`src/rtl/axil_slave_wr_if.sv`:
```
// AXI-Lite write-channel bundle (AW, W, B) between an interconnect-side
// master and a register-bank slave.
//   awaddr/awvalid/awready : write address channel
//   wdata/wstrb/wvalid/wready : write data channel, one strobe bit per byte
//   bresp/bvalid/bready : write response channel
// Modports: master drives AW/W valids and bready; slave drives readies and B.
interface axil_slave_wr_if #(
   parameter int ADDR_W = 32,
   parameter int DATA_W = 32
);
   logic [ADDR_W-1:0]   awaddr;
   logic                awvalid;
   logic                awready;
   logic [DATA_W-1:0]   wdata;
   logic [DATA_W/8-1:0] wstrb;
   logic                wvalid;
   logic                wready;
   logic [1:0]          bresp;
   logic                bvalid;
   logic                bready;

   modport master (
      output awaddr, awvalid, wdata, wstrb, wvalid, bready,
      input  awready, wready, bresp, bvalid
   );

   modport slave (
      input  awaddr, awvalid, wdata, wstrb, wvalid, bready,
      output awready, wready, bresp, bvalid
   );
endinterface

```
`src/rtl/axil_slave_wr.sv`:
```
// AXI-Lite write responder terminating AW/W/B into a local register bank.
// AW and W are accepted independently in either order; the write commits on
// the edge entering RESP, byte-wise under wstrb, and B returns OKAY for a
// mapped address or DECERR for an unmapped one. One write outstanding.
// Ports:
//   aclk, aresetn : clock (rising edge), asynchronous active-low reset
//   s_axil        : AXI-Lite write channels (slave modport)
//   regs_out      : flat register contents, register i at [i*W +: W]
//   wr_pulse      : one-cycle pulse, bit i set when register i was written
//
// state      | meaning
// -----------+------------------------------------------------------
// ST_IDLE    | no write in flight; both channels ready (after reset)
// ST_WAIT_W  | address captured, waiting for write data
// ST_WAIT_AW | data/strobes captured, waiting for write address
// ST_RESP    | write committed, bvalid held until bready
module axil_slave_wr #(
   parameter int AXI_DATA_WIDTH = 32,
   parameter int AXI_ADDR_WIDTH = 32,
   parameter int NUM_REGS       = 16,
   parameter logic [AXI_ADDR_WIDTH-1:0] BASE_ADDR = '0
) (
   input  logic                               aclk,
   input  logic                               aresetn,
   axil_slave_wr_if.slave                     s_axil,
   output logic [NUM_REGS*AXI_DATA_WIDTH-1:0] regs_out,
   output logic [NUM_REGS-1:0]                wr_pulse
);

   localparam int STRB_W   = AXI_DATA_WIDTH / 8;
   localparam int ADDR_LSB = (STRB_W > 1) ? $clog2(STRB_W) : 0;

   localparam logic [1:0] RESP_OKAY   = 2'b00;
   localparam logic [1:0] RESP_DECERR = 2'b11;

   typedef enum logic [1:0] {
      ST_IDLE,
      ST_WAIT_W,
      ST_WAIT_AW,
      ST_RESP
   } state_t;

   state_t                    state;
   logic                      awready_q;
   logic                      wready_q;
   logic                      bvalid_q;
   logic [1:0]                bresp_q;
   logic [NUM_REGS-1:0]       wr_pulse_q;
   logic [AXI_ADDR_WIDTH-1:0] addr_q;
   logic [AXI_DATA_WIDTH-1:0] data_q;
   logic [STRB_W-1:0]         strb_q;
   logic [AXI_DATA_WIDTH-1:0] regs_q [NUM_REGS];

   logic                      aw_hs;
   logic                      w_hs;
   logic                      commit;
   logic [AXI_ADDR_WIDTH-1:0] c_addr;
   logic [AXI_DATA_WIDTH-1:0] c_data;
   logic [STRB_W-1:0]         c_strb;
   logic [AXI_ADDR_WIDTH-1:0] c_off;
   logic [AXI_ADDR_WIDTH-1:0] c_idx;
   logic                      mapped;
   logic [NUM_REGS-1:0]       hit;

   assign aw_hs = s_axil.awvalid & awready_q;
   assign w_hs  = s_axil.wvalid  & wready_q;

   // Readies are only ever high in states where that handshake is legal,
   // so the state qualifier only selects which completion applies.
   assign commit = ((state == ST_IDLE)    & aw_hs & w_hs) |
                   ((state == ST_WAIT_W)  & w_hs) |
                   ((state == ST_WAIT_AW) & aw_hs);

   // Whichever half arrived earlier comes from the holding register.
   assign c_addr = (state == ST_WAIT_W)  ? addr_q : s_axil.awaddr;
   assign c_data = (state == ST_WAIT_AW) ? data_q : s_axil.wdata;
   assign c_strb = (state == ST_WAIT_AW) ? strb_q : s_axil.wstrb;

   // The below-base test guards against the subtraction wrapping into range.
   assign c_off  = c_addr - BASE_ADDR;
   assign c_idx  = c_off >> ADDR_LSB;
   assign mapped = (c_addr >= BASE_ADDR) &&
                   (c_idx < AXI_ADDR_WIDTH'(NUM_REGS));

   always_comb begin
      hit = '0;
      for (int i = 0; i < NUM_REGS; i++) begin
         hit[i] = mapped && (c_idx == AXI_ADDR_WIDTH'(i));
      end
   end

   always_ff @(posedge aclk or negedge aresetn) begin
      if (!aresetn) begin
         state      <= ST_IDLE;
         awready_q  <= 1'b0;
         wready_q   <= 1'b0;
         bvalid_q   <= 1'b0;
         bresp_q    <= RESP_OKAY;
         wr_pulse_q <= '0;
         addr_q     <= '0;
         data_q     <= '0;
         strb_q     <= '0;
      end else begin
         wr_pulse_q <= '0;
         if (commit) begin
            wr_pulse_q <= hit;
            bvalid_q   <= 1'b1;
            bresp_q    <= mapped ? RESP_OKAY : RESP_DECERR;
         end
         case (state)
            ST_IDLE: begin
               if (aw_hs && w_hs) begin
                  state     <= ST_RESP;
                  awready_q <= 1'b0;
                  wready_q  <= 1'b0;
               end else if (aw_hs) begin
                  state     <= ST_WAIT_W;
                  addr_q    <= s_axil.awaddr;
                  awready_q <= 1'b0;
                  wready_q  <= 1'b1;
               end else if (w_hs) begin
                  state     <= ST_WAIT_AW;
                  data_q    <= s_axil.wdata;
                  strb_q    <= s_axil.wstrb;
                  awready_q <= 1'b1;
                  wready_q  <= 1'b0;
               end else begin
                  // Also raises the readies on the first edge out of reset.
                  awready_q <= 1'b1;
                  wready_q  <= 1'b1;
               end
            end
            ST_WAIT_W: begin
               if (w_hs) begin
                  state    <= ST_RESP;
                  wready_q <= 1'b0;
               end
            end
            ST_WAIT_AW: begin
               if (aw_hs) begin
                  state     <= ST_RESP;
                  awready_q <= 1'b0;
               end
            end
            ST_RESP: begin
               if (s_axil.bready) begin
                  state     <= ST_IDLE;
                  bvalid_q  <= 1'b0;
                  awready_q <= 1'b1;
                  wready_q  <= 1'b1;
               end
            end
            default: begin
               state     <= ST_IDLE;
               awready_q <= 1'b0;
               wready_q  <= 1'b0;
               bvalid_q  <= 1'b0;
            end
         endcase
      end
   end

   always_ff @(posedge aclk or negedge aresetn) begin
      if (!aresetn) begin
         for (int i = 0; i < NUM_REGS; i++) begin
            regs_q[i] <= '0;
         end
      end else if (commit) begin
         for (int i = 0; i < NUM_REGS; i++) begin
            if (hit[i]) begin
               for (int b = 0; b < STRB_W; b++) begin
                  if (c_strb[b]) begin
                     regs_q[i][b*8 +: 8] <= c_data[b*8 +: 8];
                  end
               end
            end
         end
      end
   end

   for (genvar g = 0; g < NUM_REGS; g++) begin : g_flat
      assign regs_out[g*AXI_DATA_WIDTH +: AXI_DATA_WIDTH] = regs_q[g];
   end

   assign s_axil.awready = awready_q;
   assign s_axil.wready  = wready_q;
   assign s_axil.bvalid  = bvalid_q;
   assign s_axil.bresp   = bresp_q;
   assign wr_pulse       = wr_pulse_q;

endmodule

```
`src/flat_wrapper.sv`:
```
// flat-port wrapper written by rule: the top's interface ports become plain ports
module axil_slave_wr_flat 
#(
   parameter int AXI_DATA_WIDTH = 32,
   parameter int AXI_ADDR_WIDTH = 32,
   parameter int NUM_REGS       = 16,
   parameter logic [AXI_ADDR_WIDTH-1:0] BASE_ADDR = '0
)
  (aclk, aresetn, regs_out, wr_pulse, s_axil_awaddr, s_axil_awvalid, s_axil_wdata, s_axil_wstrb, s_axil_wvalid, s_axil_bready, s_axil_awready, s_axil_wready, s_axil_bresp, s_axil_bvalid);
  axil_slave_wr_if #(.ADDR_W((32)), .DATA_W((32))) s_axil_i ();
  input  logic aclk;
  input  logic aresetn;
  output logic [NUM_REGS*AXI_DATA_WIDTH-1:0] regs_out;
  output logic [NUM_REGS-1:0] wr_pulse;
  input wire logic [$bits(s_axil_i.awaddr)-1:0] s_axil_awaddr;
  input wire logic [$bits(s_axil_i.awvalid)-1:0] s_axil_awvalid;
  input wire logic [$bits(s_axil_i.wdata)-1:0] s_axil_wdata;
  input wire logic [$bits(s_axil_i.wstrb)-1:0] s_axil_wstrb;
  input wire logic [$bits(s_axil_i.wvalid)-1:0] s_axil_wvalid;
  input wire logic [$bits(s_axil_i.bready)-1:0] s_axil_bready;
  output wire logic [$bits(s_axil_i.awready)-1:0] s_axil_awready;
  output wire logic [$bits(s_axil_i.wready)-1:0] s_axil_wready;
  output wire logic [$bits(s_axil_i.bresp)-1:0] s_axil_bresp;
  output wire logic [$bits(s_axil_i.bvalid)-1:0] s_axil_bvalid;
  assign s_axil_i.awaddr = s_axil_awaddr;
  assign s_axil_i.awvalid = s_axil_awvalid;
  assign s_axil_i.wdata = s_axil_wdata;
  assign s_axil_i.wstrb = s_axil_wstrb;
  assign s_axil_i.wvalid = s_axil_wvalid;
  assign s_axil_i.bready = s_axil_bready;
  assign s_axil_awready = s_axil_i.awready;
  assign s_axil_wready = s_axil_i.wready;
  assign s_axil_bresp = s_axil_i.bresp;
  assign s_axil_bvalid = s_axil_i.bvalid;
  axil_slave_wr #(.AXI_DATA_WIDTH(AXI_DATA_WIDTH), .AXI_ADDR_WIDTH(AXI_ADDR_WIDTH), .NUM_REGS(NUM_REGS), .BASE_ADDR(BASE_ADDR)) u_core (.aclk(aclk), .aresetn(aresetn), .s_axil(s_axil_i), .regs_out(regs_out), .wr_pulse(wr_pulse));
endmodule
```
`config.mk`:
```
export PLATFORM = ihp-sg13g2
export DESIGN_NAME = axil_slave_wr_flat
export DESIGN_NICKNAME = d
export VERILOG_FILES = /design/src/rtl/axil_slave_wr_if.sv /design/src/rtl/axil_slave_wr.sv /design/src/flat_wrapper.sv
export SDC_FILE = /design/constraint.sdc
export NUM_CORES = 1
export LEC_CHECK = 0
export ABC_AREA = 1
export BUFFER_PORTS_ARGS = -buffer_cell sg13g2_buf_2
export CAP_MARGIN = 20
export CORE_MARGIN = 25
export CORE_UTILIZATION = 60
export CTS_BUF_LIST = sg13g2_buf_2
export CTS_CLUSTER_SIZE = 6
export DETAILED_ROUTE_END_ITERATION = 10
export PLACE_DENSITY = 0.87
export SYNTH_ARGS = -nofsm -noshare
export SYNTH_HDL_FRONTEND = slang
export SYNTH_SLANG_ARGS = --single-unit
```
`constraint.sdc`:
```
create_clock -name aclk -period 3.55 [get_ports aclk]
set_clock_uncertainty 0.15 [all_clocks]
set_input_delay 0.5325 -clock aclk [delete_from_list [all_inputs] [get_ports aclk]]
set_output_delay 0.5325 -clock aclk [all_outputs]
set_load 0.02 [all_outputs]
```
==> results.yml, run 1 <==
place:
  io_buffers: 603
  place_area_mm2: 0.0573
  pre_cts_ws_ns: 0.720
  dp_hpwl_um: 108000
  place_inst: 3643
  gp_congestion: 0.594
die:
  coreArea_mm2: 0.0882
  die_y_um: 349
  die_w_um: 349
  die_area_mm2: 0.122
  fp-row-count: 78
  tap-cell-count: 0
  ios: 606
  initial_core_util: 0.610
timing:
  fin_ws_ns: 0.841
  finalCritPeriodShare: 0.763
  whs_ns: 0.142
  clock.fmax_ghz: 0.369
  worst_pin_slew_ns: 0.849
  period_needed_ns: 2.71
  drv_fanout: 1
  relSlewSlack: 0.661
  tns_ns: 0
  report.final.hold_viol_count: 0
  setup_viol: 0
  slew_viol_final: 0
  rsz0062_at_grt: "false"
route:
  route.vias.total: 26300
  drt-pass1-iter-count: 5
  antenna_left: 0
  wl_per_cell_um: 35.0
  via_per_inst: 6.63
  drt_iter0_drc: 2444
  wirelength_um: 139000
  drc: 0
pwr:
  ir_drop_v: 0.0124
  total_power_mw: 15.0
  p_leak_nw: 2140
  p_per_area_mw_per_mm2: 247
synthesis:
  synth_area_leaders: "dfrbpq_1 55%, nand2_2 12%, nand4_1 10%"
  syn_area_mm2: 0.0538
  synth_area_leader_cell: "dfrbpq_1"
  syn_inst: 2896
  yosys.area.top_type_share: 0.546
  yosysWarnings: 1
  syn_area_per_cell_um2: 18.6
  synth-seq-area-share: 0.546
  synth_nets: 2969
  yosysUniqueCellTypes: 24
  synth_seq_cells: 600
clock_network:
  root_buffer: "buf_2"
  clkLatencyLatePin_ns: 0.78
  numClockSinks: 600
  cts_setup_buffers: 0
  cts_tree: "done"
  htree_levels: 5
  ctsLongestPathBuffers: 4
  cts-buffers-inserted: 186
  clkTransAtPathRegs_ns: 0.06
outcome:
  status: "complete, but fails checks"
  failed_checks: "fanout limit"
finish:
  nets: 3975
  synthToLayoutAreaGrowth_pct: 12.7
  finalNonFillerCells: 3975
  fill_cells: 3893
  layout-drive-gt1-share: 0.366
  fin_util: 0.688
  final_area_mm2: 0.0606
worst_setup_path:
  worstSetupPathType: "flip-flop to flip-flop"
  crit_slowest_cell: "a21oi_1"
  reg2reg_slack_ns: 0.84
  worstSetupStartpointType: "flip-flop"
  reg2reg_from: "u_core.state[1]$_DFFE_PN0P_"
  critPathArrivalTime_ns: 3.14
  cp_cell_sequence: "inv_8, nor2_2, buf_1, buf_1, buf_1, buf_1, nor2_1, a21oi_1, buf_1, nand4_1, nand2_2"
  path_common_cell: "buf_1"
  worst-path-max-fanout: 8
  cp-startpoint: "u_core.state[1]$_DFFE_PN0P_"
  critPathMaxStageDelay_ns: 0.40
  critical_path.endpoint_type: "flip-flop"
  crit_required_ns: 3.98
flow_run:
  drv_cap: 0
global_routing:
  track_usage: 0.144
  grt_overflow: 0
  antenna_found_initial: 0
  grt_pass1_wl_um: 201000
  busiest_layer: "Metal2"
  grt_pass1_vias: 25200
  metal3_usage: 0.209
  gr-usage-metal2: 0.367
  use_metal4: 0.0190
  grt_max_degree: 17
worst_hold_path:
  min_from: "u_core.regs_out[470]$_DFFE_PN0P_"
  min_path_type: "flip-flop to flip-flop"
[routing by layer]
metal | vias to the layer above | share of wire | routed length [µm]
Metal1 | 12300 | - | -
Metal2 | 12700 | 0.50 | 69000
Metal3 | 1375 | 0.41 | 56800
Metal4 | 26 | 0.096 | 13400
Metal5 | - | 0.00075 | 104
[cells in the final DEF (no fill, tap or decap), drive strengths merged]
master / n
antennanp: 1
nand3b: 2
nor3: 1
o21ai: 77
and3: 1
nor2: 52
a21oi: 11
and2: 16
nand3: 74
nand4: 513
dfrbpq: 600
nor2b: 2
nand2: 1120
dlygate4sd3: 71
buf: 1294
inv: 113
mux2: 27
[cell usage after synthesis, drive strengths merged]
cell and n:
o21ai 77, nand2 1120, nor2b 2, inv 48
and3 1, dfrbpq 600, nand4 513, buf 352
nand3b 2, mux2 27, a21oi 11, and2 16
nor2 52, nor3 1, nand3 74
[sequential cells by signal, summed over array words and instances, names as in the netlist]
signal and flops:
u_core.s_axil.bresp 1, u_core.s_axil.bvalid 1, u_core.data_q 32, u_core.state 2, u_core.strb_q 4, u_core.s_axil.wready 1, u_core.regs_out 512, u_core.wr_pulse 16
u_core.addr_q 30, u_core.s_axil.awready 1
[worst max-delay path: cells and delay by family, from the launching register on]
| kind | cells | cell delay, ns |
|---|---|---|
| AOI/OAI and AO/OA | 1 | 0.40 |
| buffers and inverters | 6 | 1.19 |
| DFF | 1 | 0.31 |
| and+or+nand+nor | 4 | 0.49 |
[power breakdown]
part | switching (mW) | internal [mW] | total [mW]
Clock | 1.76 | 1.15 | 2.91
Combinational | 1.73 | 0.597 | 2.33
Sequential | 0.150 | 9.58 | 9.73
[worst paths after layout]
check | to | depth (start not counted)
min in group asynchronous | u_core.regs_out[508]$_DFFE_PN0P_ | 3
hold reg to reg | u_core.regs_out[470]$_DFFE_PN0P_ | 2
setup / recovery | u_core.regs_out[263]$_DFFE_PN0P_ | 11
setup reg to reg | u_core.regs_out[263]$_DFFE_PN0P_ | 11
hold / removal | u_core.regs_out[470]$_DFFE_PN0P_ | 2
max in group asynchronous | u_core.regs_out[320]$_DFFE_PN0P_ | 7
[cell families (layout without fill, tap and decap cells)]
group | count (synthesis) | after routing | share of synthesized area
simple gates | 1781 | 1781 | 0.319
flops | 600 | 600 | 0.546
buf+inv | 400 | 1478 | 0.111
compound gates | 88 | 88 | 0.0148
mux | 27 | 27 | 0.00910
other cells | 0 | 1 | 0
[area by class of cell]
class,count,area [µm²],area share
inverters,48,281,0.00464
clock inverters,65,374,0.00616
repair buffers,1170,10300,0.170
diodes,1,5.44,0.0000898
flip-flops and latches,600,29400,0.485
clock buffers,195,1770,0.0292
multi-input cells,1896,18500,0.305
[what timing repair did]
item	in CTS	in global routing
endpoints found under the setup margin	0	0
resized for setup	0	0
hold buffers	69	2
hold endpoints to repair	74	5
Note: power is estimated with default switching activity, not from simulation.
==> run 2: changes to the inputs <==
Settings changed: CORE_UTILIZATION 60 to 52, PLACE_DENSITY 0.87 to 0.8.
Clock period 3.55 ns to 2.17 ns, I/O delays scaled along.
==> results.yml, run 2 (same netlist as run 1, synthesis figures left out) <==
die:
  die_area_mm2: 0.138
  ios: 606
  initial_core_util: 0.528
  fp-row-count: 84
  die_y_um: 372
  coreArea_mm2: 0.102
  tap-cell-count: 0
  die_w_um: 372
worst_hold_path:
  min_path_type: "flip-flop to flip-flop"
route:
  route.vias.total: 27100
  drc: 0
  drt-pass1-iter-count: 7
  drt_iter0_drc: 2457
  via_per_inst: 6.36
  antenna_left: 0
  wirelength_um: 147000
  wl_per_cell_um: 34.6
place:
  gp_congestion: 0.611
  io_buffers: 603
  pre_cts_ws_ns: 0.0391
  dp_hpwl_um: 112000
worst_setup_path:
  critical_path.endpoint_type: "flip-flop"
  crit_required_ns: 2.62
  worst-path-max-fanout: 8
  worstSetupPathType: "flip-flop to flip-flop"
  critPathArrivalTime_ns: 2.51
  worstSetupStartpointType: "flip-flop"
timing:
  worst_pin_slew_ns: 0.768
  whs_ns: 0.141
  drv_fanout: 1
  finalCritPeriodShare: 0.946
  clock.fmax_ghz: 0.487
  relSlewSlack: 0.694
  period_needed_ns: 2.05
  report.final.hold_viol_count: 0
  setup_viol: 0
  slew_viol_final: 0
  fin_ws_ns: 0.117
global_routing:
  track_usage: 0.133
  grt_overflow: 0
  grt_pass1_wl_um: 208000
  grt_max_degree: 17
  antenna_found_initial: 1
  grt_pass1_vias: 25800
finish:
  layout_common_cells: "919 x buf_2, 598 x dfrbpq_1, 597 x nand2_2"
  synthToLayoutAreaGrowth_pct: 19.6
  layout-drive-gt1-share: 0.378
  mostFrequentLayoutCell: "buf_2"
  antenna_cells: 0
  fin_util: 0.631
  nets: 4240
  largest_reg_flops: 512
clock_network:
  clkTransAtPathRegs_ns: 0.06
  clkLatencyLatePin_ns: 0.74
  root_buffer: "buf_2"
  cts-buffers-inserted: 188
  htree_levels: 5
  cts_tree: "done"
  numClockSinks: 600
  ctsLongestPathBuffers: 4
flow_run:
  drv_cap: 0
outcome:
  status: "complete, but fails checks"
  failed_checks: "fanout limit"
pwr:
  seqPwrFrac: 0.625
  ir_drop_v: 0.00868
  p_leak_nw: 2810
  p_per_area_mw_per_mm2: 395
  switching_share: 0.243
  switchingPower_mw: 6.19
  pwr-share-clk: 0.191
  internal_power_mw: 19.2
  combPwrFrac: 0.183
## run 2: per-layer routing
layer,GRT usage,wire length [µm],vias to the layer above
Metal1,-,-,12800
Metal2,0.340,74600,12800
Metal3,0.195,60100,1418
Metal4,0.0118,12300,28
Metal5,0,198,-
## run 2: cell type report
class	instances	area (µm²)
inverters	48	281
clock inverters	81	459
repair buffers	1433	13900
clock buffers	199	1810
fillers	4942	37600
flip-flops and latches	600	29400
multi-input cells	1896	18500
## run 2: worst paths after layout
check	endpoint	slack (ns)	startpoint	depth (start not counted)
max in group asynchronous	u_core.regs_out[274]$_DFFE_PN0P_	0.97	aresetn	6
hold / removal	u_core.regs_out[323]$_DFFE_PN0P_	0.14	u_core.regs_out[323]$_DFFE_PN0P_	2
hold reg to reg	u_core.regs_out[323]$_DFFE_PN0P_	0.14	u_core.regs_out[323]$_DFFE_PN0P_	2
setup reg to reg	u_core.regs_out[300]$_DFFE_PN0P_	0.12	u_core.state[1]$_DFFE_PN0P_	13
setup / recovery	u_core.regs_out[300]$_DFFE_PN0P_	0.12	u_core.state[1]$_DFFE_PN0P_	13
min in group asynchronous	u_core.addr_q[4]$_DFFE_PN0P_	0.25	aresetn	3
## run 2: power by group through the flow
stage / Sequential [mW] / Combinational [mW] / Clock [mW]
global route: 15.9 / 5.03 / 5.34
CTS: 15.9 / 4.46 / 4.77
detailed placement: 16.1 / 4.18 / 0
global placement: 16.1 / 4.10 / 0
finish: 15.9 / 4.67 / 4.86
floorplan: 16.1 / 2.52 / 0
## run 2: what timing repair did
action	in CTS	in global routing
setup buffers	0	12
gates resized for setup	0	15
hold buffers	133	13
endpoints found under the setup margin	0	323
endpoints found under the hold margin	199	13
## run 2: metrics by stage
step | setup TNS, ns | area, µm² | cells | power [mW]
after detailed placement | 0 | 59600 | 3819 | 20.3
after CTS | 0 | 64000 | 4232 | 25.1
final | 0 | 64300 | 4257 | 25.4
after floorplan | 0 | 53800 | 2896 | 18.6
after global placement | 0 | 59600 | 3819 | 20.2
after global routing | -0.0172 | 64300 | 4257 | 26.3
## run 2: critical path, cell delays in order (launching register included)
cell and delay [ns]:
dfrbpq_2 0.25, inv_8 0.04, nand2_2 0.06, buf_2 0.13, nand3_1 0.13, nand2_2 0.08
nand3_1 0.16, nor2_2 0.15, buf_4 0.16, buf_1 0.15, nand3_1 0.09, buf_1 0.23
nand2_2 0.07, nand2_1 0.07
